The PDK used here is ASAP7 with modified .lib files: the timing, capacitance and power values were changed, while the .lef, .gds and wire RC files are unchanged. All results below are for the modified .lib, and differ from what the original PDK gives.

===== src/rtl/freq_div_multi.sv =====
// freq_div_multi: bank of independent programmable clock dividers.
// Ports: speed_clock/reset_n, per-channel enable/mode/div_load/div_value,
//        per-channel low_clock/tick/div_err (all registered).
module freq_div_multi #(
    parameter int WIDTH       = 27,
    parameter int CHANNELS    = 2,
    parameter int DEFAULT_DIV = 50_000_000
) (
    input  logic                      speed_clock,
    input  logic                      reset_n,
    input  logic [CHANNELS-1:0]       enable,
    input  logic [CHANNELS-1:0]       mode,
    input  logic [CHANNELS*WIDTH-1:0] div_value,
    input  logic [CHANNELS-1:0]       div_load,
    output logic [CHANNELS-1:0]       low_clock,
    output logic [CHANNELS-1:0]       tick,
    output logic [CHANNELS-1:0]       div_err
);

    localparam logic [WIDTH-1:0] DEF = WIDTH'(DEFAULT_DIV);
    localparam logic [WIDTH-1:0] ONE = WIDTH'(1);
    localparam logic [WIDTH-1:0] TWO = WIDTH'(2);

    for (genvar i = 0; i < CHANNELS; i++) begin : g_ch
        logic [WIDTH-1:0] cont_q, cont_d;
        logic [WIDTH-1:0] div_q, div_d;
        logic [WIDTH-1:0] pend_q, pend_d;
        logic             pv_q, pv_d;
        logic             run_q;
        logic             lc_q, lc_d;
        logic             tk_q, tk_d;
        logic             er_q, er_d;
        logic [WIDTH-1:0] val;
        logic             ld_ok;
        logic             counting;
        logic             wrap;

        // run_q marks cycles that are part of a counting period; the
        // first cycle after enable rises always starts at cont=0.
        always_comb begin
            val      = div_value[i*WIDTH +: WIDTH];
            ld_ok    = div_load[i] && (val >= TWO);
            counting = enable[i] && run_q;
            wrap     = counting && (cont_q == div_q - ONE);
            cont_d   = '0;
            div_d    = div_q;
            pend_d   = pend_q;
            pv_d     = pv_q;
            if (!counting || wrap) begin
                // Period boundary (or idle): a fresh load wins over
                // an older pending value.
                if (ld_ok) begin
                    div_d = val;
                end else if (pv_q) begin
                    div_d = pend_q;
                end
                pv_d = 1'b0;
            end else begin
                cont_d = cont_q + ONE;
                if (ld_ok) begin
                    pend_d = val;
                    pv_d   = 1'b1;
                end
            end
            // Outputs are precomputed from next state so the registered
            // value matches the cycle's own cont/D.
            tk_d = enable[i] && (cont_d == div_d - ONE);
            if (mode[i]) begin
                lc_d = tk_d;
            end else begin
                lc_d = enable[i] && (cont_d >= div_d - (div_d >> 1));
            end
            er_d = enable[i] && div_load[i] && (val < TWO);
        end

        always_ff @(posedge speed_clock or negedge reset_n) begin
            if (!reset_n) begin
                cont_q <= '0;
                div_q  <= DEF;
                pend_q <= '0;
                pv_q   <= 1'b0;
                run_q  <= 1'b0;
                lc_q   <= 1'b0;
                tk_q   <= 1'b0;
                er_q   <= 1'b0;
            end else begin
                cont_q <= cont_d;
                div_q  <= div_d;
                pend_q <= pend_d;
                pv_q   <= pv_d;
                run_q  <= enable[i];
                lc_q   <= lc_d;
                tk_q   <= tk_d;
                er_q   <= er_d;
            end
        end

        assign low_clock[i] = lc_q;
        assign tick[i]      = tk_q;
        assign div_err[i]   = er_q;
    end

endmodule


===== config.mk =====
export PLATFORM = asap7
export DESIGN_NAME = freq_div_multi
export DESIGN_NICKNAME = d
export VERILOG_FILES = /design/src/rtl/freq_div_multi.sv
export SDC_FILE = /design/constraint.sdc
export NUM_CORES = 1
export LEC_CHECK = 0
export ABC_AREA = 1
export ABC_CLOCK_PERIOD_IN_PS = 1070
export BC_NLDM_LIB_FILES = /design/modified/asap7sc7p5t_AO_RVT_FF_nldm_211120.lib /design/modified/asap7sc7p5t_INVBUF_RVT_FF_nldm_220122.lib /design/modified/asap7sc7p5t_OA_RVT_FF_nldm_211120.lib /design/modified/asap7sc7p5t_SIMPLE_RVT_FF_nldm_211120.lib /design/modified/asap7sc7p5t_SEQ_RVT_FF_nldm_220123.lib
export BUFFER_PORTS_ARGS = -buffer_cell BUFx2_ASAP7_75t_R
export CAP_MARGIN = 20
export CORE_UTILIZATION = 46
export CORNER = BC
export CTS_CLUSTER_SIZE = 14
export DETAILED_ROUTE_END_ITERATION = 6
export PLACE_DENSITY = 0.64
export REMOVE_ABC_BUFFERS = 1
export SYNTH_ARGS = -nofsm -noshare
export SYNTH_HDL_FRONTEND = slang
export SYNTH_SLANG_ARGS = --single-unit
export TNS_END_PERCENT = 30

===== constraint.sdc =====
# times in ps, capacitances in fF
create_clock -name speed_clock -period 1070 [get_ports speed_clock]
set_clock_uncertainty 5 [all_clocks]
set_input_delay 107 -clock speed_clock [delete_from_list [all_inputs] [get_ports speed_clock]]
set_output_delay 107 -clock speed_clock [all_outputs]
set_load 2 [all_outputs]

===== asap7_excerpts/config.mk =====
# From asap7/config.mk (excerpt)
# A value set with ?= is a default, which the design's own settings replace.
export DONT_USE_CELLS          = *x1p*_ASAP7* *xp*_ASAP7*
export DONT_USE_CELLS          += SDF* ICG*
export IO_PLACER_H             ?= M4
export IO_PLACER_V             ?= M5
export PLACE_DENSITY ?= 0.60
export MIN_ROUTING_LAYER       ?= M2
export MIN_CLK_ROUTING_LAYER   ?= M4
export MAX_ROUTING_LAYER       ?= M7

===== asap7_excerpts/tech.lef =====
# From asap7/lef/asap7_tech_1x_201209.lef (excerpt)
LAYER M2
  TYPE ROUTING ;
  DIRECTION HORIZONTAL ;
  WIDTH 0.018 ;
  PITCH 0.045 0.036 ;
END M2
LAYER M3
  TYPE ROUTING ;
  DIRECTION VERTICAL ;
  PITCH 0.036 ;
  WIDTH 0.018 ;
END M3
LAYER M4
  TYPE ROUTING ;
  DIRECTION HORIZONTAL ;
  PITCH 0.048 ;
  WIDTH 0.024 ;
END M4
LAYER M5
  TYPE ROUTING ;
  DIRECTION VERTICAL ;
  PITCH 0.048 ;
  WIDTH 0.024 ;
END M5
LAYER M6
  TYPE ROUTING ;
  DIRECTION HORIZONTAL ;
  PITCH 0.064 ;
  WIDTH 0.032 ;
END M6
LAYER M7
  TYPE ROUTING ;
  DIRECTION VERTICAL ;
  PITCH 0.064 ;
  WIDTH 0.032 ;
  TYPE ROUTING ;
  DIRECTION VERTICAL ;
END M7
# From asap7/lef/asap7sc7p5t_28_R_1x_220121a.lef (excerpt)
SITE asap7sc7p5t
  CLASS CORE ;
  SIZE 0.054 BY 0.270 ;
END asap7sc7p5t

===== asap7_excerpts/setRC.tcl =====
# From asap7/setRC.tcl (excerpt)
# kohm/um and fF/um, for estimates until the routed wires are extracted.
set_layer_rc -layer M2 -resistance 4.62311E-02 -capacitance 1.84542E-01
set_layer_rc -layer M3 -resistance 3.63251E-02 -capacitance 1.53955E-01
set_layer_rc -layer M4 -resistance 2.03083E-02 -capacitance 1.89434E-01
set_layer_rc -layer M5 -resistance 1.93005E-02 -capacitance 1.71593E-01
set_layer_rc -layer M6 -resistance 1.18619E-02 -capacitance 1.76146E-01
set_layer_rc -layer M7 -resistance 1.25311E-02 -capacitance 1.47030E-01
set_wire_rc -signal -resistance 3.23151E-02 -capacitance 1.73323E-01
set_wire_rc -clock -resistance 5.13971E-02 -capacitance 1.44549E-01

===== asap7_excerpts/modified/cells.lib =====
/* Modified .lib (not the original ASAP7 values) */
/* Excerpt of the modified library that the flow read. It holds, for a selection of cell families,
   the type with the most instances after synthesis (run 1). Some cells of the worst setup path
   after layout (run 1) are included. Some of that path's arcs have their delay table, with only the
   index points near the path's slews and loads. The other tables are samples, cut to their first
   index points. Units and nominal conditions, the same in each file, are given once. Other cells,
   attributes and tables are omitted. */
/* /design/modified/asap7sc7p5t_AO_RVT_FF_nldm_211120.lib (modified) */
library (asap7sc7p5t_AO_RVT_FF_nldm_211120) {
  delay_model : table_lookup;
  capacitive_load_unit (1,ff);
  leakage_power_unit : "1pW";
  time_unit : "1ps";
  voltage_unit : "1V";
  input_threshold_pct_fall : 50;
  input_threshold_pct_rise : 50;
  nom_voltage : 0.77;
  output_threshold_pct_fall : 50;
  output_threshold_pct_rise : 50;
  slew_lower_threshold_pct_fall : 10;
  slew_lower_threshold_pct_rise : 10;
  slew_upper_threshold_pct_fall : 90;
  slew_upper_threshold_pct_rise : 90;
  lu_table_template (delay_template_7x7_x1) {
    variable_1 : input_net_transition;
    variable_2 : total_output_net_capacitance;
  }
  cell (AO21x1_ASAP7_75t_R) {
    area : 0.08748;
    leakage_power () {
      value : 101.699;
    }
    pin (Y) {
      direction : output;
      function : "(A1 * A2) + (B)";
      timing () {
        related_pin : "A1";
        timing_sense : positive_unate;
        timing_type : combinational;
        cell_rise (delay_template_7x7_x1) {
          index_1 ("5, 10, 20");
          index_2 ("0.72, 1.44");
          values ( \
            "14.5205, 17.1992", \
            "15.5544, 18.2375", \
            "17.2662, 19.9984" \
          );
        }
      }
    }
    pin (A1) {
      direction : input;
      capacitance : 0.520807;
    }
    pin (A2) {
      direction : input;
      capacitance : 0.532705;
    }
    pin (B) {
      direction : input;
      capacitance : 0.532949;
    }
  }
}
/* /design/modified/asap7sc7p5t_INVBUF_RVT_FF_nldm_220122.lib (modified) */
library (asap7sc7p5t_INVBUF_RVT_FF_nldm_211120) {
  lu_table_template (delay_template_7x7_x1) {
    variable_1 : input_net_transition;
    variable_2 : total_output_net_capacitance;
  }
  cell (BUFx2_ASAP7_75t_R) {
    area : 0.0729;
    leakage_power () {
      value : 113.072;
    }
    pin (Y) {
      direction : output;
      function : "A";
      timing () {
        related_pin : "A";
        timing_sense : positive_unate;
        timing_type : combinational;
        cell_rise (delay_template_7x7_x1) {
          index_1 ("5, 10");
          index_2 ("1.44, 2.88");
          values ( \
            "15.3996, 18.175", \
            "17.25, 20.0183" \
          );
        }
      }
    }
    pin (A) {
      direction : input;
      capacitance : 0.68091;
    }
  }
  cell (INVx1_ASAP7_75t_R) {
    area : 0.04374;
    leakage_power () {
      value : 64.5801;
    }
    pin (Y) {
      direction : output;
      function : "!A";
      timing () {
        related_pin : "A";
        timing_sense : negative_unate;
        timing_type : combinational;
        cell_fall (delay_template_7x7_x1) {
          index_1 ("5, 10, 20");
          index_2 ("0.72, 1.44");
          values ( \
            "4.27114, 5.8047", \
            "5.37849, 7.22241", \
            "6.77167, 9.24578" \
          );
        }
      }
    }
    pin (A) {
      direction : input;
      capacitance : 0.799948;
    }
  }
}
/* /design/modified/asap7sc7p5t_OA_RVT_FF_nldm_211120.lib (modified) */
library (asap7sc7p5t_OA_RVT_FF_nldm_211120) {
  lu_table_template (delay_template_7x7_x1) {
    variable_1 : input_net_transition;
    variable_2 : total_output_net_capacitance;
  }
  power_lut_template (power_template_7x7_x1) {
    variable_1 : input_transition_time;
    variable_2 : total_output_net_capacitance;
  }
  cell (OAI21x1_ASAP7_75t_R) {
    area : 0.11664;
    leakage_power () {
      value : 170.329;
    }
    pin (Y) {
      direction : output;
      function : "(!A1 * !A2) + (!B)";
      timing () {
        related_pin : "A2";
        timing_sense : negative_unate;
        timing_type : combinational;
        cell_rise (delay_template_7x7_x1) {
          index_1 ("10, 20, 40");
          index_2 ("0.72, 1.44");
          values ( \
            "7.56537, 9.20329", \
            "9.13518, 11.0061", \
            "11.4119, 13.6965" \
          );
        }
      }
      internal_power () {
        related_pin : "B";
        when : "(!A1 * A2)";
        rise_power (power_template_7x7_x1) {
          index_1 ("5, 10");
          index_2 ("0.72, 1.44, 2.88");
          values ( \
            "0.466264, 0.47528, 0.487819", \
            "0.455463, 0.460903, 0.472398" \
          );
        }
      }
    }
    pin (A1) {
      direction : input;
      capacitance : 0.978976;
    }
    pin (A2) {
      direction : input;
      capacitance : 0.852347;
    }
    pin (B) {
      direction : input;
      capacitance : 1.08932;
    }
  }
}
/* /design/modified/asap7sc7p5t_SIMPLE_RVT_FF_nldm_211120.lib (modified) */
library (asap7sc7p5t_SIMPLE_RVT_FF_nldm_250407) {
  lu_table_template (delay_template_7x7) {
    variable_1 : input_net_transition;
    variable_2 : total_output_net_capacitance;
  }
  power_lut_template (power_template_7x7) {
    variable_1 : input_transition_time;
    variable_2 : total_output_net_capacitance;
  }
  cell (AND2x2_ASAP7_75t_R) {
    area : 0.08748;
    pin (Y) {
      direction : output;
      function : "(A * B)";
      timing () {
        related_pin : "B";
        timing_sense : positive_unate;
        timing_type : combinational;
        cell_rise (delay_template_7x7) {
          index_1 ("20, 40");
          index_2 ("1.44, 2.88");
          values ( \
            "21.2884, 24.1374", \
            "25.308, 28.2147" \
          );
        }
      }
    }
    pin (A) {
      direction : input;
      capacitance : 0.508974;
    }
    pin (B) {
      direction : input;
      capacitance : 0.51931;
    }
  }
  cell (AND3x1_ASAP7_75t_R) {
    area : 0.08748;
    cell_leakage_power : 86.4063;
    leakage_power () {
      value : 86.4063;
    }
    pin (Y) {
      direction : output;
      function : "(A * B * C)";
    }
    pin (A) {
      direction : input;
      capacitance : 0.58799;
    }
    pin (B) {
      direction : input;
      capacitance : 0.551202;
    }
    pin (C) {
      direction : input;
      capacitance : 0.580875;
    }
  }
  cell (MAJx2_ASAP7_75t_R) {
    area : 0.13122;
    cell_leakage_power : 193.279;
    leakage_power () {
      value : 193.279;
    }
    pin (Y) {
      direction : output;
      function : "(A * B) + (A * C) + (B * C)";
      timing () {
        related_pin : "A";
        timing_sense : positive_unate;
        timing_type : combinational;
        cell_rise (delay_template_7x7) {
          index_1 ("5, 10");
          index_2 ("1.44, 2.88");
          values ( \
            "17.0807, 19.7233", \
            "18.5652, 21.2038" \
          );
        }
      }
    }
    pin (A) {
      direction : input;
      capacitance : 0.765703;
    }
    pin (B) {
      direction : input;
      capacitance : 1.45081;
    }
    pin (C) {
      direction : input;
      capacitance : 1.24939;
    }
  }
  cell (NAND2x1_ASAP7_75t_R) {
    area : 0.08748;
    cell_leakage_power : 98.5808;
    leakage_power () {
      value : 98.5808;
    }
    pin (Y) {
      direction : output;
      function : "(!A) + (!B)";
      timing () {
        related_pin : "A";
        timing_sense : negative_unate;
        timing_type : combinational;
        cell_rise (delay_template_7x7) {
          index_1 ("5, 10");
          index_2 ("1.44, 2.88");
          values ( \
            "9.95234, 13.9223", \
            "11.6364, 15.6333" \
          );
        }
      }
      internal_power () {
        related_pin : "B";
        rise_power (power_template_7x7) {
          index_1 ("5, 10, 20");
          index_2 ("0.72, 1.44");
          values ( \
            "0.266762, 0.291657", \
            "0.243302, 0.264902", \
            "0.235009, 0.24793" \
          );
        }
      }
    }
    pin (A) {
      direction : input;
      capacitance : 1.15451;
    }
    pin (B) {
      direction : input;
      capacitance : 1.15619;
    }
  }
  cell (NOR2x1_ASAP7_75t_R) {
    area : 0.08748;
    cell_leakage_power : 56.4237;
    leakage_power () {
      value : 56.4237;
    }
    pin (Y) {
      direction : output;
      function : "(!A * !B)";
      timing () {
        related_pin : "B";
        timing_sense : negative_unate;
        timing_type : combinational;
        cell_fall (delay_template_7x7) {
          index_1 ("20, 40");
          index_2 ("0.72, 1.44, 2.88");
          values ( \
            "10.5723, 13.7118, 18.7324", \
            "13.3394, 17.4203, 24.0089" \
          );
        }
      }
    }
    pin (A) {
      direction : input;
      capacitance : 0.91513;
    }
    pin (B) {
      direction : input;
      capacitance : 0.92752;
    }
  }
  cell (OR2x2_ASAP7_75t_R) {
    area : 0.08748;
    cell_leakage_power : 196.51;
    leakage_power () {
      value : 196.51;
    }
    pin (Y) {
      direction : output;
      function : "(A) + (B)";
    }
    pin (A) {
      direction : input;
      capacitance : 0.510966;
    }
    pin (B) {
      direction : input;
      capacitance : 0.509117;
    }
  }
  cell (OR3x1_ASAP7_75t_R) {
    area : 0.08748;
    pin (Y) {
      direction : output;
      function : "(A) + (B) + (C)";
      timing () {
        related_pin : "C";
        timing_sense : positive_unate;
        timing_type : combinational;
        cell_fall (delay_template_7x7) {
          index_1 ("5, 10");
          index_2 ("0.72, 1.44");
          values ( \
            "18.3657, 20.7531", \
            "19.1882, 21.5747" \
          );
        }
      }
    }
    pin (A) {
      direction : input;
      capacitance : 0.581789;
    }
    pin (B) {
      direction : input;
      capacitance : 0.545736;
    }
    pin (C) {
      direction : input;
      capacitance : 0.575179;
    }
  }
  cell (TIEHIx1_ASAP7_75t_R) {
    area : 0.04374;
    cell_leakage_power : 0.882143;
    leakage_power () {
      value : 0.882143;
    }
    pin (H) {
      direction : output;
      function : "1";
    }
  }
  cell (XOR2x2_ASAP7_75t_R) {
    area : 0.16038;
    cell_leakage_power : 279.164;
    leakage_power () {
      value : 279.164;
    }
    pin (Y) {
      direction : output;
      function : "(A * !B) + (!A * B)";
      timing () {
        related_pin : "A";
        timing_sense : non_unate;
        timing_type : combinational;
        cell_rise (delay_template_7x7) {
          index_1 ("10, 20");
          index_2 ("1.44, 2.88, 5.76");
          values ( \
            "28.9557, 32.0076, 37.1937", \
            "31.9635, 35.018, 40.2072" \
          );
        }
      }
    }
    pin (A) {
      direction : input;
      capacitance : 0.906202;
    }
    pin (B) {
      direction : input;
      capacitance : 0.984383;
    }
  }
}
/* /design/modified/asap7sc7p5t_SEQ_RVT_FF_nldm_220123.lib (modified) */
library (asap7sc7p5t_SEQ_RVT_FF_nldm_220123) {
  lu_table_template (delay_template_7x7) {
    variable_1 : input_net_transition;
    variable_2 : total_output_net_capacitance;
  }
  power_lut_template (passive_power_template_7x1) {
    variable_1 : input_transition_time;
  }
  cell (DFFASRHQNx1_ASAP7_75t_R) {
    area : 0.37908;
    leakage_power () {
      value : 200.205;
    }
    pin (QN) {
      direction : output;
      function : "IQN";
      timing () {
        related_pin : "CLK";
        timing_sense : non_unate;
        timing_type : rising_edge;
        cell_fall (delay_template_7x7) {
          index_1 ("5, 10, 20");
          index_2 ("5.76, 11.52");
          values ( \
            "38.3451, 48.9095", \
            "39.3889, 49.9529", \
            "41.2964, 51.8585" \
          );
        }
      }
    }
    pin (CLK) {
      direction : input;
      capacitance : 0.523278;
      internal_power () {
        when : "(!D * !RESETN * !SETN * !QN)";
        rise_power (passive_power_template_7x1) {
          index_1 ("5, 10, 20");
          values ( \
            "0.357915, 0.352736, 0.34772" \
          );
        }
      }
    }
    pin (D) {
      direction : input;
      capacitance : 0.648366;
    }
    pin (RESETN) {
      direction : input;
      capacitance : 0.835025;
    }
    pin (SETN) {
      direction : input;
      capacitance : 1.21104;
    }
    ff (IQN,IQNN) {
      clear : "!SETN";
      clocked_on : "CLK";
      next_state : "!D";
      preset : "!RESETN";
    }
  }
}

(results with the modified .lib)
## The excerpt's cells in the synthesized netlist (run 1)

Instances and area:

| cell | count | area of all instances (um2) |
|---|---|---|
| INVx1 | 478 | 20.908 |
| NAND2x1 | 465 | 40.678 |
| OAI21x1 | 350 | 40.824 |
| NOR2x1 | 323 | 28.256 |
| DFFASRHQNx1 | 172 | 65.202 |
| XOR2x2 | 144 | 23.095 |
| AO21x1 | 126 | 11.022 |
| BUFx2 | 97 | 7.071 |
| AND3x1 | 72 | 6.299 |
| AND2x2 | 57 | 4.986 |
| OR2x2 | 44 | 3.849 |
| OR3x1 | 11 | 0.962 |
| MAJx2 | 1 | 0.131 |
| TIEHIx1 | 1 | 0.044 |
| types not in the excerpt (28) | 458 | 59.268 |
| all cells | 2,799 | 312.595 |

## Worst setup path after layout (run 1), arc by arc

Extracted parasitics: loads include the wires, and delays are computed at the effective capacitance, not at the whole load.

| start of the path | value |
|---|---|
| path type | register to register |
| launch clock arrival | 95.0 ps |

Arcs:

| cell | arc | transitions | input wire delay (ps) | input slew (ps) | output load (fF) | arc delay (ps) | arrival at the output (ps) |
|---|---|---|---|---|---|---|---|
| DFFASRHQNx1 | CLK to QN | rise to fall | 0.0 | 16.3 | 7.66 | 43.3 | 138.2 |
| NAND2x2 | A to Y | fall to rise | 1.6 | 36.3 | 4.89 | 22.5 | 162.3 |
| NOR2x2 | B to Y | rise to fall | 0.3 | 26.4 | 5.11 | 19.1 | 181.7 |
| NAND2x2 | A to Y | fall to rise | 0.6 | 24.4 | 8.64 | 23.8 | 206.1 |
| NOR2x2 | A to Y | rise to fall | 2.3 | 35.8 | 9.00 | 29.7 | 238.1 |
| NAND2x2 | B to Y | fall to rise | 1.7 | 40.2 | 3.24 | 18.1 | 257.9 |
| NOR2x2 | B to Y | rise to fall | 0.3 | 21.0 | 3.53 | 15.1 | 273.3 |
| NAND2x2 | B to Y | fall to rise | 0.3 | 20.0 | 2.32 | 12.0 | 285.6 |
| NOR3x1 | A to Y | rise to fall | 0.2 | 16.7 | 0.97 | 12.2 | 297.9 |
| OAI21x1 | A2 to Y | fall to rise | 0.1 | 17.0 | 0.91 | 9.1 | 307.1 |
| INVx1 | A to Y | rise to fall | 0.1 | 10.9 | 1.37 | 7.1 | 314.3 |
| NAND2x1 | A to Y | fall to rise | 0.2 | 8.8 | 1.46 | 11.2 | 325.7 |
| (+6 left out) | n/a | n/a | n/a | n/a | n/a | n/a | n/a |
| NOR2x2 | A to Y | rise to fall | 0.3 | 31.2 | 4.12 | 20.4 | 567.7 |
| NAND2x2 | B to Y | fall to rise | 0.4 | 23.7 | 7.94 | 21.2 | 589.3 |
| NOR2x2 | B to Y | rise to fall | 1.9 | 33.7 | 3.93 | 18.4 | 609.6 |
| NAND2x1 | B to Y | fall to rise | 0.4 | 22.3 | 4.57 | 22.6 | 632.6 |
| NOR2x2 | B to Y | rise to fall | 1.1 | 40.4 | 4.11 | 20.3 | 654.0 |
| NAND2x2 | B to Y | fall to rise | 0.3 | 25.0 | 5.35 | 18.3 | 672.6 |
| NOR2x1 | B to Y | rise to fall | 0.6 | 26.1 | 1.15 | 13.4 | 686.6 |
| XOR2x2 | A to Y | fall to rise | 0.1 | 16.0 | 1.23 | 30.3 | 717.0 |
| OAI21x1 | B to Y | rise to fall | 0.1 | 9.6 | 0.63 | 6.4 | 723.6 |
| OR3x1 | C to Y | fall to fall | 0.0 | 9.3 | 0.96 | 19.8 | 743.5 |
| NOR2x1 | B to Y | fall to rise | 0.0 | 9.0 | 2.39 | 13.8 | 757.3 |
| AND2x2 | B to Y | rise to rise | 0.3 | 21.3 | 0.71 | 20.1 | 777.7 |

| at the end point | value |
|---|---|
| arrival time | 777.8 ps |
| data required time | 1,132.0 ps |
| path slack | 354.3 ps |

(results with the modified .lib)
==> summary.json, run 1 <==
{
  "grt_util_all_layers": {"value": 10.8, "unit": "%"},
  "critical-path-top-delay-family": {"value": "simple AND/OR/NAND/NOR gates"},
  "global_route.overflow_total": {"value": 0},
  "floorplan.die.width": {"value": 28.1, "unit": "um"},
  "numCtsBuffers": {"value": 17},
  "first_pass_iters": {"value": 4},
  "highest_cell_delay_on_the_worst_timing_path": {"value": 47, "unit": "ps"},
  "timing.critical_path.mode_cell": {"value": "NAND2x2_ASAP7_75t_R"},
  "synth.yosys.seq_area_share": {"value": 20.9, "unit": "%"},
  "setup.worst_path.start_class": {"value": "flip-flop"},
  "critical_path.n_buffers_inverters": {"value": 3},
  "power.static_leakage": {"value": 0.280, "unit": "uW"},
  "grt_first_pass_wirelength": {"value": 10.9, "unit": "mm"},
  "arrival": {"value": 778, "unit": "ps"},
  "cts.reportedPaths.clkPinSlew": {"value": 18, "unit": "ps"},
  "critical-path-slowest-cell": {"value": "BUFx10_ASAP7_75t_R"},
  "hold_class": {"value": "in2reg"},
  "cts_post_setup_buffers_inserted": {"value": 0},
  "critical_path.max_fanout": {"value": 41},
  "critical_path_class": {"value": "reg2reg"},
  "min_period_over_period": {"value": 66.9, "unit": "%"},
  "clockRootBuffer": {"value": "BUFx8_ASAP7_75t_R"},
  "die_y": {"value": 28.1, "unit": "um"},
  "place.gp.congestion": {"value": 0.606},
  "top_level_ports": {"value": 68},
  "ctsResizeCount": {"value": 0},
  "post-route-drc-count": {"value": 0},
  "tritoncts": {"value": "done"},
  "fraction_of_final_layout_cells_sized_beyond_drive_strength_1": {"value": 17.9, "unit": "%"},
  "vias_in_the_first_global_route": {"value": 20800},
  "yosysWarningCount": {"value": 1},
  "tritoncts_num_sinks": {"value": 172},
  "cts.htree.levels": {"value": 4},
  "synthTopCellsByCount": {"value": "INVx1_ASAP7_75t_R, NAND2x1_ASAP7_75t_R, OAI21x1_ASAP7_75t_R"},
  "yosys_register_bits": {"value": 172},
  "worst-slew-pin-transition": {"value": 225, "unit": "ps"},
  "max_freq": {"value": 1400, "unit": "MHz"},
  "fin_crit": {"value": 716, "unit": "ps"},
  "port_buffers": {"value": 67},
  "initial_core_util": {"value": 46.3, "unit": "%"},
  "synth.most_common_cell": {"value": "INVx1_ASAP7_75t_R"},
  "ir_drop": {"value": 1.20, "unit": "mV"},
  "result_of_the_run": {"value": "finished clean"},
  "synth-async-reset-ratio": {"value": 100, "unit": "%"},
  "setup_violations": {"value": 0},
  "die-area": {"value": 788, "unit": "um^2"},
  "post-route-worst-setup-slack": {"value": 354, "unit": "ps"},
  "netlist-cell-type-count": {"value": 42},
  "timing_max_transition_violations_final": {"value": 0},
  "cp.depth": {"value": 29},
  "synth.area.top_cells": {"value": "DFFASRHQNx1_ASAP7_75t_R, OAI21x1_ASAP7_75t_R, NAND2x1_ASAP7_75t_R"},
  "ctsHoldBuffers": {"value": 0},
  "grt_setup_unrepaired": {"value": "false"},
  "drtIter0Drc": {"value": 368},
  "core_region_area": {"value": 675, "unit": "um^2"},
  "post_synth_inst_count": {"value": 2799},
  "place_ws": {"value": 379, "unit": "ps"},
  "reg2reg_setup_slack": {"value": 354, "unit": "ps"},
  "antenna_cells_inserted": {"value": 0},
  "power_density": {"value": 3060, "unit": "mW/mm^2"},
  "drt-vias-per-instance": {"value": 7.21},
  "netlist.top_cell.by_area": {"value": "DFFASRHQNx1_ASAP7_75t_R"},
  "netlist_area": {"value": 313, "unit": "um^2"},
  "yosys.area.top_type_share": {"value": 20.9, "unit": "%"},
  "grt_start_max_net_pins": {"value": 79},
  "critical_path_required": {"value": 1132, "unit": "ps"},
  "ys_dominant_reg_cell": {"value": "DFFASRHQNx1_ASAP7_75t_R"},
  "fillers": {"value": 3710},
  "wire_length_on_m2": {"value": 2.98, "unit": "mm"},
  "per_cell_routed_wire_length": {"value": 2.21, "unit": "um"},
  "setup_total_negative_slack": {"value": 0, "unit": "ps"},
  "clk_latency": {"value": 96, "unit": "ps"},
  "totalWireLength": {"value": 7.08, "unit": "mm"},
  "critPathCaptureType": {"value": "flip-flop"},
  "layout.nets": {"value": 3006},
  "drv_cap": {"value": 0},
  "area_growth_synth_to_finish": {"value": 5.77, "unit": "%"},
  "dp_hpwl": {"value": 5.89, "unit": "mm"},
  "ff2ff_path_depth": {"value": 29},
  "slew-limit-headroom": {"value": 29.8, "unit": "%"},
  "cts-root-to-sink-buffers": {"value": 2},
  "detailroute.via_count": {"value": 23100},
  "hold_violations": {"value": 0},
  "drt.antenna.violating_nets": {"value": 0},
  "timing.hold.worst_path_depth": {"value": 1},
  "m4RoutedLength": {"value": 722, "unit": "um"},
  "dr_wl_m3": {"value": 3.28, "unit": "mm"},
  "synth.avg_cell_area": {"value": 0.112, "unit": "um^2"},
  "num_rows": {"value": 96}
}
## logic make-up after synthesis
| logic type | count (synthesis) | synth area share, % |
|---|---|---|
| other cells | 1 | 0.0140 |
| flops | 172 | 20.9 |
| fa+ha+maj | 1 | 0.0420 |
| simple gates | 1150 | 35.0 |
| buf+inv | 609 | 10.1 |
| xor+xnor | 190 | 9.77 |
| compound gates | 676 | 24.2 |
## where the power goes
part           switching, uW  internal, uW
sequential              29.5           222
combinational            342           188
clock                    128           101
total                    500           511
## state kept, by name (all words and copies together), names as in the netlist
register / flops
g_ch.div_q: 54
g_ch.pv_q: 2
g_ch.cont_q: 54
g_ch.run_q: 2
g_ch.tk_q: 2
g_ch.pend_q: 54
g_ch.lc_q: 2
g_ch.er_q: 2
## stage by stage
stage	utilization [%]	cell area (um^2)	hold WS, ps	total power, uW	std cells
after global routing	49.0	331	15.4	1050	3197
after CTS	49.0	331	19.8	1010	3197
after detailed placement	48.0	324	30.9	783	3166
after global placement	47.8	323	30.4	777	3162
after floorplan	-	310	27.2	718	2848
final	49.0	331	17.3	1010	3197
## placed cells by master (no fill, tap or decap), types with 41 or more instances in the layout
cell type | synthesis | routed
NAND2x1_ASAP7_75t_R | 465 | 465
OA21x2_ASAP7_75t_R | 69 | 69
AO21x1_ASAP7_75t_R | 126 | 126
INVx1_ASAP7_75t_R | 478 | 478
AND2x2_ASAP7_75t_R | 57 | 57
BUFx2_ASAP7_75t_R | 97 | 66
TIEHIx1_ASAP7_75t_R | 1 | 172
OR4x1_ASAP7_75t_R | 41 | 41
OR2x2_ASAP7_75t_R | 44 | 44
NOR2x1_ASAP7_75t_R | 323 | 323
AOI21x1_ASAP7_75t_R | 93 | 93
AND3x1_ASAP7_75t_R | 72 | 72
XOR2x2_ASAP7_75t_R | 144 | 144
OAI21x1_ASAP7_75t_R | 350 | 350
DFFASRHQNx1_ASAP7_75t_R | 172 | 172
XNOR2x2_ASAP7_75t_R | 42 | 42
## worst paths after layout
| path | from | to |
|---|---|---|
| setup / recovery | g_ch[1].div_q[1] | g_ch[1].tk_q |
| hold / removal | enable[1] | g_ch[1].run_q |
| setup reg to reg | g_ch[1].div_q[1] | g_ch[1].tk_q |
| hold reg to reg | g_ch[0].pend_q[21] | g_ch[0].pend_q[21] |
| max in group asynchronous | reset_n | g_ch[1].div_q[17] |
| min in group asynchronous | reset_n | g_ch[0].pend_q[12] |
## routing by layer
metal  vias up  global-route usage (%)  part of all wire (%)
M5           2                    1.50                   1.2
M3        1204                    20.2                    46
M7           -                       0                     0
M1        8923                       -                     -
M4          78                    2.88                    10
M2       12900                    28.2                    42
M6           0                       0                 0.057
## worst reg2reg max path, delay by kind of cell (launching register included)
kind / cells / stage delay [ps]
simple gates: 21 / 427
buf+inv: 3 / 98
compound gates: 4 / 84
flops: 1 / 43
xor+xnor: 1 / 30
## final cells by class
class | instances | area (um^2) | share of cell area, %
flip-flops and latches | 172 | 65.2 | 19.7
well taps | 241 | 7.03 | 2.13
repair buffers | 77 | 6.74 | 2.04
inverters | 487 | 21.5 | 6.50
multi-input cells | 2017 | 216 | 65.2
tie cells | 172 | 7.52 | 2.28
clock inverters | 12 | 1.36 | 0.410
clock buffers | 19 | 5.60 | 1.69
No activity file was read; power rests on OpenSTA's default activity.
==> run 2: changes to the inputs <==
--- a/config.mk
+++ b/config.mk
@@ -6,7 +6,7 @@
 export NUM_CORES = 1
 export LEC_CHECK = 0
 export ABC_AREA = 1
-export ABC_CLOCK_PERIOD_IN_PS = 1070
+export ABC_CLOCK_PERIOD_IN_PS = 670
 export BC_NLDM_LIB_FILES = /design/modified/asap7sc7p5t_AO_RVT_FF_nldm_211120.lib /design/modified/asap7sc7p5t_INVBUF_RVT_FF_nldm_220122.lib /design/modified/asap7sc7p5t_OA_RVT_FF_nldm_211120.lib /design/modified/asap7sc7p5t_SIMPLE_RVT_FF_nldm_211120.lib /design/modified/asap7sc7p5t_SEQ_RVT_FF_nldm_220123.lib
 export BUFFER_PORTS_ARGS = -buffer_cell BUFx2_ASAP7_75t_R
 export CAP_MARGIN = 20
==> constraint.sdc (replaced) <==
# times in ps, capacitances in fF
create_clock -name speed_clock -period 670 [get_ports speed_clock]
set_clock_uncertainty 5 [all_clocks]
set_input_delay 67 -clock speed_clock [delete_from_list [all_inputs] [get_ports speed_clock]]
set_output_delay 67 -clock speed_clock [all_outputs]
set_load 2 [all_outputs]
(results with the modified .lib)
==> summary.json, run 2 (synthesis results as in run 1) <==
{
  "result_of_the_run": {"value": "finished clean", "change": "unchanged"},
  "ctsResizeCount": {"value": 0, "change": "unchanged"},
  "tritoncts_num_sinks": {"value": 172, "change": "unchanged"},
  "clk_latency": {"value": 86, "unit": "ps", "change": "was 96 ps"},
  "core_region_area": {"value": 675, "unit": "um^2", "change": "unchanged"},
  "arrival": {"value": 695, "unit": "ps", "change": "was 778 ps"},
  "fillers": {"value": 3688, "change": "was 3710"},
  "grt_util_all_layers": {"value": 10.9, "unit": "%", "change": "was 10.8%"},
  "totalPowerFinal": {"value": 1630, "unit": "uW", "change": "was 1010 uW"},
  "critical_path.max_fanout": {"value": 22, "change": "was 41"},
  "critical_path.startpoint": {"value": "g_ch[0].div_q[1]", "change": "was g_ch[1].div_q[1]"},
  "layout.nets": {"value": 3054, "change": "was 3006"},
  "multi_input_area": {"value": 216, "unit": "um^2", "change": "unchanged"},
  "min_period_over_period": {"value": 93.6, "unit": "%", "change": "was 66.9%"},
  "cts.htree.levels": {"value": 4, "change": "unchanged"},
  "area_growth_synth_to_finish": {"value": 6.83, "unit": "%", "change": "was 5.77%"},
  "tritoncts": {"value": "done", "change": "unchanged"},
  "start_of_the_worst_register_to_register_path": {"value": "g_ch[0].div_q[1]", "change": "was g_ch[1].div_q[1]"},
  "setup.worst_path.start_class": {"value": "flip-flop", "change": "unchanged"},
  "timing_max_transition_violations_final": {"value": 0, "change": "unchanged"},
  "fin_crit": {"value": 627, "unit": "ps", "change": "was 716 ps"},
  "ff2ff_path_depth": {"value": 27, "change": "was 29"},
  "place.gp.congestion": {"value": 0.614, "change": "was 0.606"},
  "highest_cell_delay_on_the_worst_timing_path": {"value": 54, "unit": "ps", "change": "was 47 ps"},
  "vias_in_the_first_global_route": {"value": 21000, "change": "was 20800"},
  "finalHoldWorstSlack": {"value": 4.70, "unit": "ps", "change": "was 17.3 ps"},
  "ir_drop": {"value": 1.86, "unit": "mV", "change": "was 1.20 mV"},
  "critPathCaptureType": {"value": "flip-flop", "change": "unchanged"},
  "post-route-drc-count": {"value": 0, "change": "unchanged"},
  "fraction_of_final_layout_cells_sized_beyond_drive_strength_1": {"value": 19.2, "unit": "%", "change": "was 17.9%"},
  "antenna_cells_inserted": {"value": 0, "change": "unchanged"},
  "reg2reg_setup_slack": {"value": 43, "unit": "ps", "change": "was 354 ps"},
  "global_route.overflow_total": {"value": 0, "change": "unchanged"},
  "clockRootBuffer": {"value": "BUFx8_ASAP7_75t_R", "change": "unchanged"},
  "die-area": {"value": 788, "unit": "um^2", "change": "unchanged"},
  "floorplan.die.width": {"value": 28.1, "unit": "um", "change": "unchanged"},
  "dp_hpwl": {"value": 5.90, "unit": "mm", "change": "was 5.89 mm"},
  "numCtsBuffers": {"value": 17, "change": "unchanged"},
  "drtIter0Drc": {"value": 512, "change": "was 368"},
  "critical_path_class": {"value": "reg2reg", "change": "unchanged"},
  "top_level_ports": {"value": 68, "change": "unchanged"},
  "initial_core_util": {"value": 46.3, "unit": "%", "change": "unchanged"},
  "totalWireLength": {"value": 7.12, "unit": "mm", "change": "was 7.08 mm"},
  "drt.antenna.violating_nets": {"value": 0, "change": "unchanged"},
  "num_rows": {"value": 96, "change": "unchanged"},
  "layout.cells.most_common": {"value": "INVx1_ASAP7_75t_R", "change": "unchanged"},
  "place_ws": {"value": 59.9, "unit": "ps", "change": "was 379 ps"},
  "timing.critical_path.mode_cell": {"value": "NAND2x1_ASAP7_75t_R", "change": "was NAND2x2_ASAP7_75t_R"},
  "grt_first_pass_wirelength": {"value": 11.0, "unit": "mm", "change": "was 10.9 mm"},
  "critical-path-slowest-cell": {"value": "BUFx3_ASAP7_75t_R", "change": "was BUFx10_ASAP7_75t_R"},
  "setup_violations": {"value": 0, "change": "unchanged"},
  "drv_cap": {"value": 0, "change": "unchanged"},
  "detailroute.via_count": {"value": 23200, "change": "was 23100"},
  "r2r-end": {"value": "g_ch[0].lc_q", "change": "was g_ch[1].tk_q"},
  "drt-vias-per-instance": {"value": 7.15, "change": "was 7.21"},
  "per_cell_routed_wire_length": {"value": 2.19, "unit": "um", "change": "was 2.21 um"},
  "placed_cells": {"value": 3174, "change": "was 3166"},
  "critical_path_required": {"value": 737, "unit": "ps", "change": "was 1132 ps"},
  "worst_setup_ep": {"value": "g_ch[0].lc_q", "change": "was g_ch[1].tk_q"},
  "worst-slew-pin-transition": {"value": 210, "unit": "ps", "change": "was 225 ps"},
  "power_density": {"value": 4870, "unit": "mW/mm^2", "change": "was 3060 mW/mm^2"},
  "final_cell_count_without_fillers": {"value": 3245, "change": "was 3197"},
  "grt_setup_unrepaired": {"value": "false", "change": "unchanged"},
  "cts-root-to-sink-buffers": {"value": 2, "change": "unchanged"},
  "seqCellArea": {"value": 65.2, "unit": "um^2", "change": "unchanged"},
  "grt_start_max_net_pins": {"value": 71, "change": "was 79"},
  "hold_violations": {"value": 0, "change": "unchanged"},
  "port_buffers": {"value": 67, "change": "unchanged"},
  "die_y": {"value": 28.1, "unit": "um", "change": "unchanged"},
  "power.static_leakage": {"value": 0.283, "unit": "uW", "change": "was 0.280 uW"},
  "hold_class": {"value": "in2reg", "change": "unchanged"},
  "slew-limit-headroom": {"value": 34.3, "unit": "%", "change": "was 29.8%"},
  "finalCoreUtilization": {"value": 49.5, "unit": "%", "change": "was 49.0%"},
  "max_freq": {"value": 1590, "unit": "MHz", "change": "was 1400 MHz"},
  "most-common-layout-cells": {"value": "INVx1_ASAP7_75t_R, NAND2x1_ASAP7_75t_R, OAI21x1_ASAP7_75t_R", "change": "unchanged"},
  "reg_top3": {"value": "g_ch.cont_q (54), g_ch.div_q (54), g_ch.pend_q (54)", "change": "unchanged"},
  "cts.reportedPaths.clkPinSlew": {"value": 14, "unit": "ps", "change": "was 18 ps"},
  "post-route-worst-setup-slack": {"value": 42.6, "unit": "ps", "change": "was 354 ps"},
  "first_pass_iters": {"value": 4, "change": "unchanged"}
}
==> run 2: cell count changes in the layout (fill, tap and decap cells not counted), sizes merged <==
cell	before	now
BUF	96	147
CKINVDC	1	0
INV	498	496
==> run 2: worst min-delay path by stage <==
stage | startpoint | end | slack (ps) | cells past startpoint
floorplan | g_ch[0].div_q[2] | g_ch[0].div_q[2] | 27 | 1
finish | div_value[13] | g_ch[0].pend_q[13] | 5 | 2
global route | div_value[13] | g_ch[0].pend_q[13] | 0.4 | 2
CTS | div_value[21] | g_ch[0].pend_q[21] | 0.8 | 2
global placement | g_ch[0].div_q[2] | g_ch[0].div_q[2] | 30 | 1
detailed placement | g_ch[0].div_q[2] | g_ch[0].div_q[2] | 30 | 1
==> run 2: layout make-up <==
type,instances,share of cell area (%)
Tap cell,241,2.10
Tie cell,172,2.25
Inverter,487,6.43
Clock inverter,9,0.240
Multi-Input combinational cell,2017,64.6
Timing Repair Buffer,125,2.94
Clock buffer,22,1.91
Sequential cell,172,19.5
==> run 2: timing repair <==
action / in CTS / in global routing
endpoints found under the hold margin: 36 / 4
hold buffers: 36 / 4
setup buffers: 0 / 0
==> run 2: metal layers <==
metal  routed length (um)  track usage (%)  up-vias
M7                      0                0        -
M6                      0                0        0
M5                     93             1.61        2
M4                    670             2.52       81
M3                   3310             20.8     1221
M2                   3040             28.4    12900
M1                      -                -     9018
==> run 2: worst max-delay path: cells and delay by family (launching register included) <==
kind,cells,cell delay (ps)
AND/OR/NAND/NOR,20,353
buffers and inverters,2,72
XOR/XNOR,2,64
flip-flops,1,40
AO/OA/AOI/OAI,3,62
==> run 2: where the power goes <==
part / total [uW] / switching, uW / leakage (uW) / internal, uW
registers: 403 / 47.7 / 0.0202 / 355
logic: 850 / 548 / 0.253 / 301
clock network: 375 / 197 / 0.00951 / 178
total: 1630 / 793 / 0.283 / 834
==> run 2: per-stage QoR <==
stage / cell area, um^2 / setup TNS, ps
2_1_floorplan: 310 / -159
3_3_place_gp: 324 / 0
3_5_place_dp: 324 / 0
4_1_cts: 334 / 0
5_1_grt: 334 / 0
6_report: 334 / 0
==> run 3: changes to the inputs <==
--- a/config.mk
+++ b/config.mk
@@ -12,6 +12,7 @@
 export CAP_MARGIN = 20
 export CORE_UTILIZATION = 46
 export CORNER = BC
+export CTS_BUF_LIST = BUFx2_ASAP7_75t_R BUFx4_ASAP7_75t_R BUFx8_ASAP7_75t_R
 export CTS_CLUSTER_SIZE = 14
 export DETAILED_ROUTE_END_ITERATION = 6
 export PLACE_DENSITY = 0.64
(results with the modified .lib)
==> summary.json, run 3 (synthesis results as in run 1) <==
{
  "worst_hold_startpoint": {"value": "enable[0]", "change": "was div_value[13]"},
  "drt.antenna.violating_nets": {"value": 0, "change": "unchanged"},
  "top_level_ports": {"value": 68, "change": "unchanged"},
  "clk_latency": {"value": 71, "unit": "ps", "change": "was 86 ps"},
  "fillers": {"value": 3712, "change": "was 3688"},
  "global_route.usage.m4": {"value": 2.48, "unit": "%", "change": "was 2.52%"},
  "die_y": {"value": 28.1, "unit": "um", "change": "unchanged"},
  "tritoncts_num_sinks": {"value": 172, "change": "unchanged"},
  "hold_violations": {"value": 0, "change": "unchanged"},
  "vias_in_the_first_global_route": {"value": 20900, "change": "was 21000"},
  "reg_top3": {"value": "g_ch.cont_q (54), g_ch.div_q (54), g_ch.pend_q (54)", "change": "unchanged"},
  "fin_crit": {"value": 626, "unit": "ps", "change": "was 627 ps"},
  "hold_class": {"value": "in2reg", "change": "unchanged"},
  "m2_usage": {"value": 28.3, "unit": "%", "change": "was 28.4%"},
  "cts_post_setup_buffers_inserted": {"value": 0, "change": "unchanged"},
  "totalWireLength": {"value": 7.09, "unit": "mm", "change": "was 7.12 mm"},
  "floorplan.die.width": {"value": 28.1, "unit": "um", "change": "unchanged"},
  "global_route.overflow_total": {"value": 0, "change": "unchanged"},
  "cts-root-to-sink-buffers": {"value": 2, "change": "unchanged"},
  "tritoncts": {"value": "done", "change": "unchanged"},
  "ir_drop": {"value": 1.33, "unit": "mV", "change": "was 1.86 mV"},
  "critical-path-slowest-cell": {"value": "BUFx3_ASAP7_75t_R", "change": "unchanged"},
  "critical_path.n_buffers_inverters": {"value": 2, "change": "unchanged"},
  "min_period_over_period": {"value": 93.5, "unit": "%", "change": "was 93.6%"},
  "grt_util_all_layers": {"value": 10.8, "unit": "%", "change": "was 10.9%"},
  "power_density": {"value": 4580, "unit": "mW/mm^2", "change": "was 4870 mW/mm^2"},
  "most-common-layout-cells": {"value": "INVx1_ASAP7_75t_R, NAND2x1_ASAP7_75t_R, OAI21x1_ASAP7_75t_R", "change": "unchanged"},
  "worst-slew-pin-transition": {"value": 233, "unit": "ps", "change": "was 210 ps"},
  "num_rows": {"value": 96, "change": "unchanged"},
  "initial_core_util": {"value": 46.3, "unit": "%", "change": "unchanged"},
  "global_route.peak_usage_layer": {"value": "M2", "change": "unchanged"},
  "placed_cells": {"value": 3174, "change": "unchanged"},
  "ctsHoldBuffers": {"value": 1, "change": "was 36"},
  "port_buffers": {"value": 67, "change": "unchanged"},
  "fraction_of_final_layout_cells_sized_beyond_drive_strength_1": {"value": 18.1, "unit": "%", "change": "was 19.2%"},
  "totalPowerFinal": {"value": 1500, "unit": "uW", "change": "was 1630 uW"},
  "final_cell_count_without_fillers": {"value": 3206, "change": "was 3245"},
  "grt.m3_usage": {"value": 20.6, "unit": "%", "change": "was 20.8%"},
  "detailroute.via_count": {"value": 23000, "change": "was 23200"},
  "cts.htree.levels": {"value": 4, "change": "unchanged"},
  "timing_max_transition_violations_final": {"value": 0, "change": "unchanged"},
  "slew-limit-headroom": {"value": 27.1, "unit": "%", "change": "was 34.3%"},
  "start_of_the_worst_register_to_register_path": {"value": "g_ch[0].div_q[1]", "change": "unchanged"},
  "max_freq": {"value": 1600, "unit": "MHz", "change": "was 1590 MHz"},
  "per_cell_routed_wire_length": {"value": 2.21, "unit": "um", "change": "was 2.19 um"},
  "setup_violations": {"value": 0, "change": "unchanged"},
  "cts.reportedPaths.clkPinSlew": {"value": 18, "unit": "ps", "change": "was 14 ps"},
  "clockRootBuffer": {"value": "BUFx8_ASAP7_75t_R", "change": "unchanged"},
  "result_of_the_run": {"value": "finished clean", "change": "unchanged"},
  "drt-vias-per-instance": {"value": 7.18, "change": "was 7.15"},
  "critical_path_class": {"value": "reg2reg", "change": "unchanged"},
  "ctsResizeCount": {"value": 0, "change": "unchanged"},
  "critical_path_required": {"value": 726, "unit": "ps", "change": "was 737 ps"},
  "numCtsBuffers": {"value": 17, "change": "unchanged"},
  "critical_path.max_fanout": {"value": 22, "change": "unchanged"},
  "die-area": {"value": 788, "unit": "um^2", "change": "unchanged"},
  "power.static_leakage": {"value": 0.276, "unit": "uW", "change": "was 0.283 uW"},
  "drtIter0Drc": {"value": 498, "change": "was 512"},
  "finalHoldWorstSlack": {"value": 6.36, "unit": "ps", "change": "was 4.70 ps"},
  "grt_first_pass_wirelength": {"value": 11.0, "unit": "mm", "change": "about the same"},
  "post-route-drc-count": {"value": 0, "change": "unchanged"},
  "grt_setup_unrepaired": {"value": "false", "change": "unchanged"},
  "core_region_area": {"value": 675, "unit": "um^2", "change": "unchanged"},
  "setup.worst_path.start_class": {"value": "flip-flop", "change": "unchanged"},
  "dp_hpwl": {"value": 5.90, "unit": "mm", "change": "unchanged"},
  "layout.nets": {"value": 3015, "change": "was 3054"},
  "arrival": {"value": 682, "unit": "ps", "change": "was 695 ps"},
  "timing.critical_path.mode_cell": {"value": "NAND2x1_ASAP7_75t_R", "change": "unchanged"},
  "critical_path.startpoint": {"value": "g_ch[0].div_q[1]", "change": "unchanged"},
  "drv_cap": {"value": 0, "change": "unchanged"},
  "antenna_cells_inserted": {"value": 0, "change": "unchanged"},
  "first_pass_iters": {"value": 4, "change": "unchanged"},
  "area_growth_synth_to_finish": {"value": 5.01, "unit": "%", "change": "was 6.83%"},
  "critPathCaptureType": {"value": "flip-flop", "change": "unchanged"},
  "grt_start_max_net_pins": {"value": 71, "change": "unchanged"},
  "highest_cell_delay_on_the_worst_timing_path": {"value": 54, "unit": "ps", "change": "about the same"},
  "critical-path-top-delay-family": {"value": "simple AND/OR/NAND/NOR gates", "change": "unchanged"},
  "layout.cells.most_common": {"value": "INVx1_ASAP7_75t_R", "change": "unchanged"},
  "place.gp.congestion": {"value": 0.614, "change": "unchanged"}
}
==> run 3: changes by cell type in the layout (fill, tap and decap cells not counted) <==
cell                 previous run  this run
BUFx2_ASAP7_75t_R             106        67
BUFx16f_ASAP7_75t_R            16         0
BUFx8_ASAP7_75t_R               3        19
BUFx6f_ASAP7_75t_R              6         4
INVx2_ASAP7_75t_R               7         9
BUFx24_ASAP7_75t_R              1         0
INVx4_ASAP7_75t_R               1         2
==> run 3: power by group <==
part           switching [uW]  internal [uW]  total (uW)  leakage [uW]
registers                47.8            354         402        0.0202
clock network             170           86.7         257       0.00521
logic                     547            299         846         0.251
total                     765            739        1500         0.276
==> run 3: final cells by class <==
cell class,instances,area (um^2),share of cell area (%)
clock buffers,19,3.32,1.01
multi-input cells,2017,216,65.7
tie cells,172,7.52,2.29
inverters,487,21.5,6.54
flip-flops and latches,172,65.2,19.9
well taps,241,7.03,2.14
clock inverters,12,1.01,0.306
repair buffers,86,6.98,2.13
==> run 3: stage by stage <==
stage	instance area (um^2)	setup WS (ps)	util, %	TNS (ps)
after global placement	324	66.2	48.0	0
after CTS	328	51.2	48.7	0
after detailed placement	324	59.9	48.0	0
final	328	43.7	48.7	0
after global routing	328	22.5	48.7	0
after floorplan	310	-99.6	-	-159
==> run 3: worst register-to-register path: cells and delay by family (launching register included) <==
family          cells  stage delay [ps]
buf+inv             2               78
flops               1               41
simple gates       20              368
xor+xnor            2               64
compound gates      3               62
==> run 3: worst paths after layout <==
kind / slack, ps / end / cells past startpoint
worst max register to register: 44 / g_ch[0].lc_q / 27
worst min-delay path: 6 / g_ch[0].run_q / 1
worst max-delay path: 44 / g_ch[0].lc_q / 27
min in group asynchronous: 20 / g_ch[0].tk_q / 1
max in group asynchronous: 480 / g_ch[1].div_q[23] / 2
worst min register to register: 30 / g_ch[0].div_q[2] / 1
==> run 3: per-layer routing <==
layer | up-vias | wire length, um | share of wire (%)
M7 | - | 0 | 0
M6 | 0 | 0 | 0
M5 | 0 | 95 | 1.3
M4 | 76 | 658 | 9.3
M3 | 1211 | 3300 | 47
M2 | 12800 | 3040 | 43
M1 | 8940 | - | -
